[src/rtl/tm1638_device_responder.sv]
// tm1638_device_responder
// Device-side (slave) end of a TM1638 STB/CLK/DIO serial link. Decodes host
// command bytes, holds the 16-byte display RAM plus display-control state and
// returns four key-scan bytes when the host issues a read command.
//
// Parameters:
//   SYNC_STAGES      flops per input synchronizer (>= 2)
// Ports:
//   clk, rst         system clock (>= 8x sio_clk), synchronous active-high reset
//   sio_clk          host serial clock (async)
//   sio_stb          host strobe, active low (async)
//   sio_data_in      host DIO as seen by the device (async)
//   sio_data_out     device DIO drive value (0 whenever not enabled)
//   sio_data_out_en  device drives DIO (read phase only)
//   key_scan         key bytes K0..K3, byte n = key_scan[8n+7:8n]
//   display_ram      RAM address n = display_ram[8n+7:8n]
//   display_on       display-control bit 3
//   brightness       display-control bits 2:0
//   cmd_error        one-clk pulse for a command byte with bits[7:6] = 00
//   busy             synchronized strobe is low
// Build option:
//   TM1638_RESPONDER_KEY_LATCH_EN  snapshot key_scan when the read command
//   decodes; otherwise each key byte is sampled live on its first-bit fall.

module tm1638_device_responder #(
    parameter int SYNC_STAGES = 2
) (
    input  logic         clk,
    input  logic         rst,
    input  logic         sio_clk,
    input  logic         sio_stb,
    input  logic         sio_data_in,
    output logic         sio_data_out,
    output logic         sio_data_out_en,
    input  logic [31:0]  key_scan,
    output logic [127:0] display_ram,
    output logic         display_on,
    output logic [2:0]   brightness,
    output logic         cmd_error,
    output logic         busy
);

    typedef enum logic [2:0] {S_IDLE, S_CMD, S_WDATA, S_RDATA, S_IGNORE} state_t;

    state_t state, state_next;

    logic [SYNC_STAGES-1:0] clk_sync, stb_sync, din_sync;
    logic       clk_prev, stb_prev;
    logic       clk_s, stb_s, din_s;
    logic       clk_rise, clk_fall, stb_rise, stb_fall;

    logic [2:0] bit_cnt;
    logic [6:0] rx_shift;
    logic [7:0] byte_val;
    logic       byte_done, cmd_done, wr_en, rd_fall;
    logic [3:0] ptr;
    logic       fixed_mode;
    logic [7:0] ram [16];
    logic [2:0] key_idx;
    logic [2:0] rd_bit;
    logic [6:0] rd_shift;
    logic [7:0] cur_key;
    logic [31:0] key_src;
    logic       out_en, data_bit;

    // Input synchronizers plus one edge-detect flop. Idle levels (clk/stb high)
    // are the reset values so leaving reset does not fake a strobe edge.
    always_ff @(posedge clk) begin
        if (rst) begin
            clk_sync <= '1;
            stb_sync <= '1;
            din_sync <= '0;
            clk_prev <= 1'b1;
            stb_prev <= 1'b1;
        end else begin
            clk_sync <= {clk_sync[SYNC_STAGES-2:0], sio_clk};
            stb_sync <= {stb_sync[SYNC_STAGES-2:0], sio_stb};
            din_sync <= {din_sync[SYNC_STAGES-2:0], sio_data_in};
            clk_prev <= clk_sync[SYNC_STAGES-1];
            stb_prev <= stb_sync[SYNC_STAGES-1];
        end
    end

    assign clk_s    = clk_sync[SYNC_STAGES-1];
    assign stb_s    = stb_sync[SYNC_STAGES-1];
    assign din_s    = din_sync[SYNC_STAGES-1];
    assign clk_rise = clk_s & ~clk_prev;
    assign clk_fall = ~clk_s & clk_prev;
    assign stb_rise = stb_s & ~stb_prev;
    assign stb_fall = ~stb_s & stb_prev;
    assign busy     = ~stb_s;

    // LSB-first: the newest bit enters at the top of the byte.
    assign byte_val  = {din_s, rx_shift};
    assign byte_done = clk_rise && (bit_cnt == 3'd7);

`ifdef TM1638_RESPONDER_KEY_LATCH_EN
    logic [31:0] key_snap;
    always_ff @(posedge clk) begin
        if (rst)
            key_snap <= '0;
        else if (cmd_done && byte_val[7:6] == 2'b01 && byte_val[1])
            key_snap <= key_scan;
    end
    assign key_src = key_snap;
`else
    assign key_src = key_scan;
`endif

    always_comb begin
        cur_key = 8'h00;
        case (key_idx)
            3'd0:    cur_key = key_src[7:0];
            3'd1:    cur_key = key_src[15:8];
            3'd2:    cur_key = key_src[23:16];
            3'd3:    cur_key = key_src[31:24];
            default: cur_key = 8'h00;
        endcase
    end

    always_ff @(posedge clk) begin
        if (rst) state <= S_IDLE;
        else     state <= state_next;
    end

    // Strobe edges override everything, so a byte whose 8th rise coincides
    // with the strobe rise is dropped.
    always_comb begin
        state_next = state;
        cmd_done   = 1'b0;
        wr_en      = 1'b0;
        rd_fall    = 1'b0;
        if (stb_rise) begin
            state_next = S_IDLE;
        end else if (stb_fall) begin
            state_next = S_CMD;
        end else begin
            case (state)
                S_CMD: begin
                    if (byte_done) begin
                        cmd_done = 1'b1;
                        case (byte_val[7:6])
                            2'b01:   state_next = byte_val[1] ? S_RDATA : S_IGNORE;
                            2'b11:   state_next = S_WDATA;
                            default: state_next = S_IGNORE;
                        endcase
                    end
                end
                S_WDATA: wr_en   = byte_done;
                S_RDATA: rd_fall = clk_fall;
                default: ;
            endcase
        end
    end

    // Read mode only selects the state after the data command; fixed-address
    // mode persists across strobes until the next data command.
    always_ff @(posedge clk) begin
        if (rst) begin
            bit_cnt    <= '0;
            rx_shift   <= '0;
            ptr        <= '0;
            fixed_mode <= 1'b0;
            display_on <= 1'b0;
            brightness <= '0;
            cmd_error  <= 1'b0;
            key_idx    <= '0;
            rd_bit     <= '0;
            rd_shift   <= '0;
            out_en     <= 1'b0;
            data_bit   <= 1'b0;
            for (int n = 0; n < 16; n++) ram[n] <= '0;
        end else begin
            cmd_error <= 1'b0;
            if (stb_rise || stb_fall) begin
                bit_cnt  <= '0;
                out_en   <= 1'b0;
                data_bit <= 1'b0;
            end else begin
                if (clk_rise && state != S_IDLE) begin
                    rx_shift <= byte_val[7:1];
                    bit_cnt  <= bit_cnt + 3'd1;
                end
                if (cmd_done) begin
                    case (byte_val[7:6])
                        2'b01: begin
                            fixed_mode <= byte_val[2];
                            key_idx    <= '0;
                            rd_bit     <= '0;
                        end
                        2'b11: ptr <= byte_val[3:0];
                        2'b10: begin
                            display_on <= byte_val[3];
                            brightness <= byte_val[2:0];
                        end
                        default: cmd_error <= 1'b1;
                    endcase
                end
                if (wr_en) begin
                    ram[ptr] <= byte_val;
                    if (!fixed_mode) ptr <= ptr + 4'd1;
                end
                // First fall of each read byte loads the key byte; later falls
                // shift it out. Index saturates at 4, which reads as zero.
                if (rd_fall) begin
                    out_en <= 1'b1;
                    if (rd_bit == 3'd0) begin
                        data_bit <= cur_key[0];
                        rd_shift <= cur_key[7:1];
                    end else begin
                        data_bit <= rd_shift[0];
                        rd_shift <= {1'b0, rd_shift[6:1]};
                    end
                    rd_bit <= rd_bit + 3'd1;
                    if (rd_bit == 3'd7 && key_idx != 3'd4) key_idx <= key_idx + 3'd1;
                end
            end
        end
    end

    assign sio_data_out_en = out_en;
    assign sio_data_out    = out_en & data_bit;

    always_comb begin
        display_ram = '0;
        for (int n = 0; n < 16; n++) display_ram[8*n +: 8] = ram[n];
    end

endmodule
[config.mk]
export PLATFORM = asap7
export DESIGN_NAME = tm1638_device_responder
export DESIGN_NICKNAME = d
export VERILOG_FILES = /design/src/rtl/tm1638_device_responder.sv
export SDC_FILE = /design/constraint.sdc
export NUM_CORES = 1
export LEC_CHECK = 0
export CAP_MARGIN = 30
export CORE_MARGIN = 1.5
export CORE_UTILIZATION = 35
export CORNER = BC
export DETAILED_ROUTE_END_ITERATION = 16
export DONT_BUFFER_PORTS = 1
export GPL_TIMING_DRIVEN = 0
export PLACE_DENSITY = 0.52
export SLEW_MARGIN = 25
export SYNTH_ARGS = -nofsm -noshare
export SYNTH_HDL_FRONTEND = slang
export SYNTH_SLANG_ARGS = --single-unit
[constraint.sdc]
# times in ps, capacitances in fF
create_clock -name clk -period 420 [get_ports clk]
set_input_delay 0 -clock clk [delete_from_list [all_inputs] [get_ports clk]]
set_output_delay 0 -clock clk [all_outputs]
set_load 10 [all_outputs]
==> results of run 1 <==
[worst register-to-register path, stage by stage (launching register included)]
cell,delay [ps]
DFFHQNx1,80
XNOR2x1,29
AND4x1,27
BUFx6f,17
NAND2x2,13
BUFx6f,20
OR4x1,31
BUFx6f,18
OAI21x1,12
[what timing repair did]
item | 4_1_cts | 5_1_grt
hold endpoints to repair | 42 | 2
hold buffers | 52 | 2
setup buffers | 0 | 0
[flip-flops by register name, indices dropped and copies added (netlist names), 3 cells and up]
signal,cells
rx_shift,7
rd_bit,3
bit_cnt,3
brightness,3
state,3
rd_shift,7
ram,128
key_idx,3
ptr,4
[power by group]
part / total [W] / switching, W / internal, W
Sequential: 0.000627 / 0.00000211 / 0.000625
Combinational: 0.0000407 / 0.0000232 / 0.0000174
Clock: 0.000651 / 0.000271 / 0.000380
Total: 0.00132 / 0.000296 / 0.00102
[stage by stage]
step | setup WS [ps] | instances | power (W) | utilization [%]
final | 159 | 1106 | 0.00132 | 40.0
after global routing | 151 | 1106 | 0.00135 | 40.0
after CTS | 161 | 1104 | 0.00133 | 39.9
after detailed placement | 162 | 1020 | 0.000681 | 36.6
after global placement | 163 | 1020 | 0.000681 | 36.6
after floorplan | 180 | 888 | 0.000676 | -
[worst min-delay path by stage]
stage / startpoint / to / slack [ps] / cells after the start
6_report: key_scan[13] / rd_shift[4] / 4 / 6
5_1_grt: key_scan[16] / data_bit / 1 / 5
4_1_cts: key_scan[22] / rd_shift[5] / 0.7 / 5
3_5_place_dp: sio_data_in / din_sync[0] / 3 / 1
3_3_place_gp: sio_data_in / din_sync[0] / 3 / 1
2_1_floorplan: sio_data_in / din_sync[0] / 2 / 1
[layout make-up]
type | count | area, um2
Clock buffer | 24 | 5.38
Inverter | 162 | 7.09
Clock inverter | 8 | 1.31
Multi-Input combinational cell | 479 | 49.5
Tap cell | 132 | 3.85
Fill cell | 1585 | 192
Timing Repair Buffer | 54 | 3.94
Buffer | 73 | 5.90
Sequential cell | 174 | 50.7
[cell families after synthesis]
| family | count (synthesis) |
|---|---|
| flip-flops | 174 |
| buffers and inverters | 235 |
| AND/OR/NAND/NOR | 271 |
| XOR/XNOR | 7 |
| AO/OA/AOI/OAI | 201 |
[metal layers]
metal	track usage (%)	part of all wire, %	up-vias
M1	-	-	3104
M2	17.9	41	4532
M3	15.5	48	369
M4	2.83	7.5	92
M5	1.82	2.8	0
M6	0	0	0
M7	0	0	-
[layout by cell type (no fill, tap or decap), drive strengths merged, types with 2 or more instances in the layout]
cell type  netlist  layout
AND2            15      15
AOI211           4       4
OA21             7       7
AND5             5       5
CKINVDC          0       2
OA211           20      20
AO22             4       4
DFFHQN         174     174
AND3            10      10
AND4            22      22
OR3            161     161
XNOR2            5       5
AO32             6       6
AO21            14      14
OR4              6       6
OR5              5       5
NAND2           23      23
AOI21            6       6
OAI21          132     132
XOR2             2       2
OR2              6       6
INV            162     168
NOR2            17      17
BUF             73     151
AO222            4       4
AOI221           3       3
==> metrics, run 1 <==
status finished clean; synth cell count leaders DFFHQNx1 (174), INVx1 (162), OR3x1 (161), OAI21x1 (132), BUFx2 (58); Register-to-Register Setup Slack 159 ps; worst r2r src stb_sync[1]; Worst-Margin Slew ~100 ps; io pins around 170; simple-gate portion of the synthesized area 21.7%; DRT M2 WL 1.18 mm; Yosys Warn Count 1; clock skew 5.85 ps; post-route setup TNS 0 ps; core area 319 um2; RSZ-0062 raised after global routing false; cell mode on critical path BUFx6f; dominant cell type by area after synthesis DFFHQNx1; Max FO, Critical Path 10; RR Endpoint ram[12][1]; PortBufs 0; WS Path Type reg -> reg; Startpoint Class register; M4 WL 216 um; Die H 21.0 um; M3 WL 1.38 mm; 1st-iter DRT viols 221; WL per Instance roughly 2.6 um; max-cap violation count 0; vias per std cell 7.32; worst reg2reg path depth 8; crit end category register; Final Hold Vio Count 0; H-tree levels 4; Slew Viols, Final 0; XOR/XNOR Fraction of Synth Area approximately 1.0%; clock sinks around 170; GP Congestion 0.565; most common cell in the netlist DFFHQNx1; DR vias between 8000 and 9000; vias in the first global route 7398; share of cells above drive strength 1 a little under a quarter; first-pass GRT wire length 4.28 mm; asr flop ratio synth 0%; Unique masters post-synth 33; min Tclk post-route 261 ps; Final period util a little over 60%; max incr delay on CP 80 ps; PwrDens roughly 10000 mW/mm2; grt total ovfl 0; headroom to the max-slew limit 68.3%; DRC 0; worst path cell trace XNOR2x1 > AND4x1 > BUFx6f > NAND2x2 > BUFx6f > OR4x1 > BUFx6f > OAI21x1; Die X roughly 21 um; Num CTS Buffers 17; largest net degree at the start of global routing 17; DPL Wire Length roughly 2.1 mm; Hold Crit Class in -> reg; latest clock arrival within the worst-skew pair 65 ps; worst setup path start stb_sync[1]; CP top delay family flip-flops; CTS resizes 0; CTS tree built; Post-DP Area 117 um2; cell leakage power a little under 80 nW; drt pass-1 iters 4; Synth Flop Type DFFHQNx1; crit path DAT 311 ps; CTS max path bufs 2; Layout area overhead 12.8%; CP endpoint ram[12][1]; routed wire length about 2.9 mm; top cells by area, synth DFFHQNx1 (45%), OAI21x1 (14%), OR3x1 (12%); DRT antenna net count 0; Yosys reg bits 174; final instance area 128 um2; cells after synthesis 888; worst vdd ir 3420 uV; Reg clk slew, reported paths 16 ps; die area 440 um2; register area share after synthesis between 40 and 50%; # rows 66; Slowest cell on crit path DFFHQNx1; root buffer cell BUFx4; Layout Nets ~1000; critical path depth in cells 8; Total Routing Usage GR 7.79%; CP bufs+invs 3; post-synth top area share between 40% and 50%; Setup-failing EPs final 0; Antenna Cells 0; Adder-Cell Fraction of Synth Area 0%; Compound-Gate Fraction of Synth Area a little over a fifth; main combinational cell family by area after synthesis simple AND/OR/NAND/NOR gates; fmax 3830 MHz; WP data required 470 ps; Post-Syn Area approximately 110 um2; Initial Util 35.4%; Syn Area/Cell about 0.13 um2; Hold Slack 3.80 ps; Mapped Nets 925
(Power assumes the default switching activity.)
==> inputs of run 2 (changes only) <==
--- a/config.mk
+++ b/config.mk
@@ -5,6 +5,7 @@
 export SDC_FILE = /design/constraint.sdc
 export NUM_CORES = 1
 export LEC_CHECK = 0
+export ABC_AREA = 1
 export CAP_MARGIN = 30
 export CORE_MARGIN = 1.5
 export CORE_UTILIZATION = 35
@@ -12,7 +13,7 @@
 export DETAILED_ROUTE_END_ITERATION = 16
 export DONT_BUFFER_PORTS = 1
 export GPL_TIMING_DRIVEN = 0
-export PLACE_DENSITY = 0.52
+export PLACE_DENSITY = 0.54
 export SLEW_MARGIN = 25
 export SYNTH_ARGS = -nofsm -noshare
 export SYNTH_HDL_FRONTEND = slang
==> constraint.sdc (replaced) <==
# times in ps, capacitances in fF
create_clock -name clk -period 220 [get_ports clk]
set_input_delay 0 -clock clk [delete_from_list [all_inputs] [get_ports clk]]
set_output_delay 0 -clock clk [all_outputs]
set_load 10 [all_outputs]
==> run 2 against run 1 <==
Effect of this change: the run now ends with setup timing unresolved; synthesized area down 3.1%; combinational power rose to 2.6 times the previous value; die area down 2.6%; via count down 14%; sequential power up 91%; worst setup slack worse by 160 ps; cell count down 7.5%; critical path depth down 2; flip-flop and latch count unchanged; worst hold slack better by 0.81 ps; wire length down 13%.
==> metrics, run 2 <==
status complete, but fails checks; failing checks setup timing; latest clock arrival within the worst-skew pair 65 ps; Startpoint Class register; Mapped Nets 796; clock skew 5.54 ps; top cells by area, synth DFFHQNx1 (46%), OAI22x1 (16%), INVx1 (6.9%); worst hold stages 6; fillcell total 1534; grt total ovfl 0; worst slack at placement -17.9 ps; Yosys reg bits 174; CTS tree built; Hold Path Sink ptr[3]; most common cell after layout, fill and taps aside DFFHQNx1; top flop regs ram x128, rd_shift x7, rx_shift x7; 1st-iter DRT viols 110; RR Endpoint ram[11][5]; worst path cell trace XNOR2x2 > NAND2x2 > NOR3x2 > BUFx6f > NAND3x2 > OAI22x1; Hold Slack roughly 4.6 ps; Yosys Warn Count 1; worst r2r src stb_sync[1]; Layout Nets 917; crit path DAT 280 ps; Final Hold Vio Count 0; max-cap violation count 0; share of cells above drive strength 1 29.9%; min Tclk post-route 221 ps; PwrDens 18600 mW/mm2; crit end category register; DPL Wire Length between 1.5 and 2 mm; routed wire length 2.48 mm; H-tree levels 4; synth cell count leaders DFFHQNx1 (174), INVx1 (172), OAI22x1 (120), BUFx2 (33), AOI21x1 (31); register area 50.8 um2; root buffer cell BUFx4; Num CTS Buffers 17; Synth Flop Type DFFHQNx1; drt pass-1 iters 3; Setup-failing EPs final 1; largest net degree at the start of global routing 19; DRT antenna net count 0; Syn Area/Cell about 0.14 um2; worst reg2reg path depth 6; M3 WL 1.18 mm; asr flop ratio synth 0%; CTS max path bufs 2; # rows 65; PortBufs 0; headroom to the max-slew limit 66.9%; Biggest register ram; GP Congestion 0.530; CP bufs+invs 1; most frequent cells in the layout DFFHQNx1 (173), INVx1 (171), BUFx2 (124); post-synth top area share 46.2%; Die X 20.7 um; max reg flops 128; max incr delay on CP 65 ps; WP data required about 280 ps; Post-Syn Area 110 um2; clock sinks 174; area of the multi-input gates 49.6 um2; WL per Instance 2.43 um; Slew Viols, Final 0; Hold Crit Class in -> reg; worst vdd ir 6800 uV; M4 WL 152 um; core area 310 um2; Total Routing Usage GR 7.00%; Worst-Margin Slew approximately 110 ps; Slowest cell on crit path DFFHQNx2; final worst slack -0.960 ps; Die H 20.7 um; dominant cell type by area after synthesis DFFHQNx1; cell leakage power 73.1 nW; first-pass GRT wire length 3.78 mm; cells after synthesis 759; DRC 0; Max FO, Critical Path 8; Final period util 100%; most common cell in the netlist DFFHQNx1; vias in the first global route slightly below 7000; DR vias 6990; DRT M2 WL 1.05 mm; io pins 173; HP Start rst; Antenna Cells 0; RSZ-0062 raised after global routing true; die area 429 um2; Unique masters post-synth 28; fmax 4530 MHz; Register-to-Register Setup Slack -1 ps; Initial Util 35.4%; vias per std cell 6.83; Layout area overhead 18.1%; Reg clk slew, reported paths ~15 ps; register area share after synthesis 46.2%; WS Path Type reg -> reg; CP top delay family simple AND/OR/NAND/NOR gates
-- run 2: changes by cell type after synthesis, sizes merged, moves of 9 or more --
cell | previous run | this run
AND4 | 22 | 0
AO21 | 14 | 23
AO22 | 4 | 16
AO31 | 0 | 15
AOI21 | 6 | 31
BUF | 73 | 37
INV | 162 | 172
NAND3 | 1 | 19
NOR2 | 17 | 32
OA21 | 7 | 27
OA211 | 20 | 0
OAI21 | 132 | 15
OAI22 | 0 | 120
OR3 | 161 | 0
-- run 2: report_power, final --
| part | switching, W | internal (W) |
|---|---|---|
| Clock | 0.000553 | 0.000560 |
| Combinational | 0.0000616 | 0.0000445 |
| Sequential | 0.00000302 | 0.00119 |
| Total | 0.000618 | 0.00180 |
-- run 2: layout make-up --
class                           instances  area share [%]
Inverter                              172            5.82
Clock inverter                         13            2.37
Buffer                                 37            2.38
Multi-Input combinational cell        376            38.2
Sequential cell                       174            39.2
Tap cell                              130            2.92
Clock buffer                           19            3.03
Timing Repair Buffer                  102            6.07
-- run 2: cell families (layout without fill, tap and decap cells) --
group           count (synthesis)  in the layout  share of synthesized area, %
xor+xnor                        5              5                         0.731
flops                         174            174                          46.2
compound gates                247            247                          30.3
buf+inv                       209            343                          9.52
simple gates                  124            124                          13.2
-- run 2: metal layers --
metal	global-route usage [%]	vias up	part of all wire, %
M4	2.42	103	6.1
M2	15.9	3856	42
M1	-	2754	-
M3	13.5	277	47
M6	0	0	0
M5	2.38	0	4.4
M7	0	-	0
-- run 2: through the flow --
step                area [um2]  util, %  instances  power, W  TNS (ps)
floorplan                  110        -        759   0.00130         0
global placement           114     36.6        889   0.00131     -1396
detailed placement         114     36.6        889   0.00131     -1440
CTS                        128     41.4       1017   0.00244      -365
global route               130     41.8       1023   0.00247      -385
finish                     130     41.8       1023   0.00242    -0.960
-- run 2: worst min-delay path: cells and delay by family --
kind,cells,cell delay (ps)
AOI/OAI and AO/OA,1,9
buffers and inverters,3,53
and+or+nand+nor,2,17
-- run 2: worst max-delay path by stage --
stage,from,to,slack [ps],depth (start not counted)
2_1_floorplan,stb_sync[1],ram[12][0],5,6
3_3_place_gp,stb_sync[1],key_idx[0],-18,6
3_5_place_dp,stb_sync[1],key_idx[2],-18,6
4_1_cts,stb_sync[1],ram[11][5],-7,6
5_1_grt,stb_sync[1],fixed_mode,-10,6
6_report,stb_sync[1],ram[11][5],-1,6
-- run 2: repair_timing --
item	CTS	global route
endpoints found under the setup margin	146	136
pin swaps	65	47
hold buffers	91	0
endpoints found under the hold margin	26	0
cloned	2	1
setup buffers	3	5
resized for setup	11	15
==> inputs of run 3 (changes only) <==
--- a/config.mk
+++ b/config.mk
@@ -14,6 +14,7 @@
 export DONT_BUFFER_PORTS = 1
 export GPL_TIMING_DRIVEN = 0
 export PLACE_DENSITY = 0.54
+export RECOVER_POWER = 50
 export SLEW_MARGIN = 25
 export SYNTH_ARGS = -nofsm -noshare
 export SYNTH_HDL_FRONTEND = slang
==> constraint.sdc (replaced) <==
# times in ps, capacitances in fF
create_clock -name clk -period 200 [get_ports clk]
set_input_delay 0 -clock clk [delete_from_list [all_inputs] [get_ports clk]]
set_output_delay 0 -clock clk [all_outputs]
set_load 10 [all_outputs]
==> run 3 against run 2 <==
Effect of this change: the flow still finishes with violations (setup timing); flip-flop and latch count stayed put; clock skew increased by 0.51 ps; sequential power is 10% higher; critical path depth unchanged; via count is 2.3% higher; worst hold slack got worse by 0.67 ps; first-iteration DRC count is 3.6% lower; design area increased by 1.9%; maximum frequency rose by 0.72%; total power increased by 12%.
==> metrics, run 3 (same netlist as run 2, synthesis figures left out) <==
root buffer cell BUFx4; status complete, but fails checks; Antenna Cells 0; CP bufs+invs 1; fmax 4560 MHz; crit path DAT 269 ps; vias per std cell 6.77; 1st-iter DRT viols 106; routed wire length 2.52 mm; Initial Util between 30% and 40%; RSZ-0062 raised after global routing true; top flop regs ram x128, rd_shift x7, rx_shift x7; max incr delay on CP 65 ps; worst r2r src stb_sync[1]; io pins 173; clock sinks 174; cell leakage power between 70 and 80 nW; DR vias 7151; min Tclk post-route 219 ps; Total Routing Usage GR 7.15%; post-layout util 42.6%; vias in the first global route 6799; share of cells above drive strength 1 about a third; crit end category register; H-tree levels 4; fin cells 1056; clock skew 6.06 ps; final worst slack -19.4 ps; grt total ovfl 0; drt pass-1 iters 2; Slowest cell on crit path DFFHQNx2; headroom to the max-slew limit 67.2%; DRT antenna net count 0; core area 310 um2; max-cap violation count 0; Max FO, Critical Path 8; Register-to-Register Setup Slack -19 ps; worst hold stages 7; Final period util 110%; failing checks setup timing; Hold Crit Class in -> reg; CTS tree built; fillcell total 1477; latest clock arrival within the worst-skew pair between 60 and 70 ps; DPL Wire Length approximately 1.8 mm; Reg clk slew, reported paths 19 ps; WS Path Type reg -> reg; most frequent cells in the layout DFFHQNx1 (173), INVx1 (168), BUFx2 (149); Die X between 20 and 25 um; placed cell count 889; GP Congestion 0.545; Die H approximately 21 um; Layout Nets between 900 and 1000; worst vdd ir between 6000 and 7000 uV; most common cell after layout, fill and taps aside DFFHQNx1; die area ~430 um2; PortBufs 0; Startpoint Class register; RR Endpoint ram[8][7]; PwrDens 20600 mW/mm2; Num CTS Buffers 17; worst reg2reg path depth 6; Hold Path Sink din_sync[0]; # rows 65; Slew Viols, Final 0; WP data required 250 ps; HP Start sio_data_in; Worst-Margin Slew 105 ps; post-route setup TNS -2285 ps; Final Hold Vio Count 0; Biggest register ram; max reg flops 128; worst path cell trace XNOR2x2 > NAND2x2 > NOR2x2 > BUFx6f > AO31x2 > OAI22x1; DRC 0; largest net degree at the start of global routing 17; Hold Slack slightly below 4 ps; Setup-failing EPs final about 160; CTS max path bufs 2; CP top delay family flip-flops; Layout area overhead 20.4%; WL per Instance ~2.4 um; first-pass GRT wire length 3.86 mm
[run 3: worst min-delay path, cell delays in order]
cell,delay (ps)
BUFx2,10
BUFx2,12
BUFx2,12
AND2x2,12
BUFx2,12
BUFx2,12
BUFx2,12
[run 3: cell type report]
cell class,instances,area (um2),area share [%]
Buffer,37,3.12,2.36
Multi-Input combinational cell,376,49.8,37.7
Clock buffer,22,4.67,3.53
Tap cell,130,3.79,2.87
Sequential cell,174,50.8,38.4
Clock inverter,10,1.52,1.15
Inverter,172,7.64,5.78
Timing Repair Buffer,135,10.8,8.21
[run 3: worst max path at each step]
stage,end,slack [ps],start,cells past startpoint
final,ram[8][7],-19,stb_sync[1],6
after floorplan,ram[12][0],-15,stb_sync[1],6
after CTS,ram[9][4],-19,stb_sync[1],6
after global routing,ram[14][5],-27,stb_sync[1],6
after global placement,key_idx[0],-37,stb_sync[1],6
after detailed placement,key_idx[2],-37,stb_sync[1],6
[run 3: power by group]
part	total, W	internal [W]	switching, W
clock	0.00127	0.000699	0.000569
sequential	0.00132	0.00131	0.00000332
combinational	0.000132	0.0000596	0.0000728
total	0.00272	0.00207	0.000645
[run 3: what timing repair did]
item | CTS | global route
endpoints found under the setup margin | 151 | 161
pin swaps | 15 | 13
resized for setup | 25 | 10
cloned | 2 | 0
hold endpoints to repair | 19 | 0
hold buffers | 116 | 0
setup buffers | 14 | 3
[run 3: layer usage]
layer | GRT usage [%] | wire, um | vias up
M5 | 1.98 | 96 | 0
M2 | 16.9 | 1090 | 3930
M3 | 13.5 | 1170 | 298
M6 | 0 | 0 | 0
M1 | - | - | 2820
M4 | 2.52 | 165 | 103
M7 | 0 | 0 | -
[run 3: stage by stage]
step | setup WS (ps) | area [um2] | total power, W
final | -19.4 | 132 | 0.00272
after global placement | -37.2 | 114 | 0.00144
after detailed placement | -37.4 | 114 | 0.00144
after floorplan | -15.5 | 110 | 0.00143
after global routing | -26.8 | 132 | 0.00278
after CTS | -19.4 | 131 | 0.00273
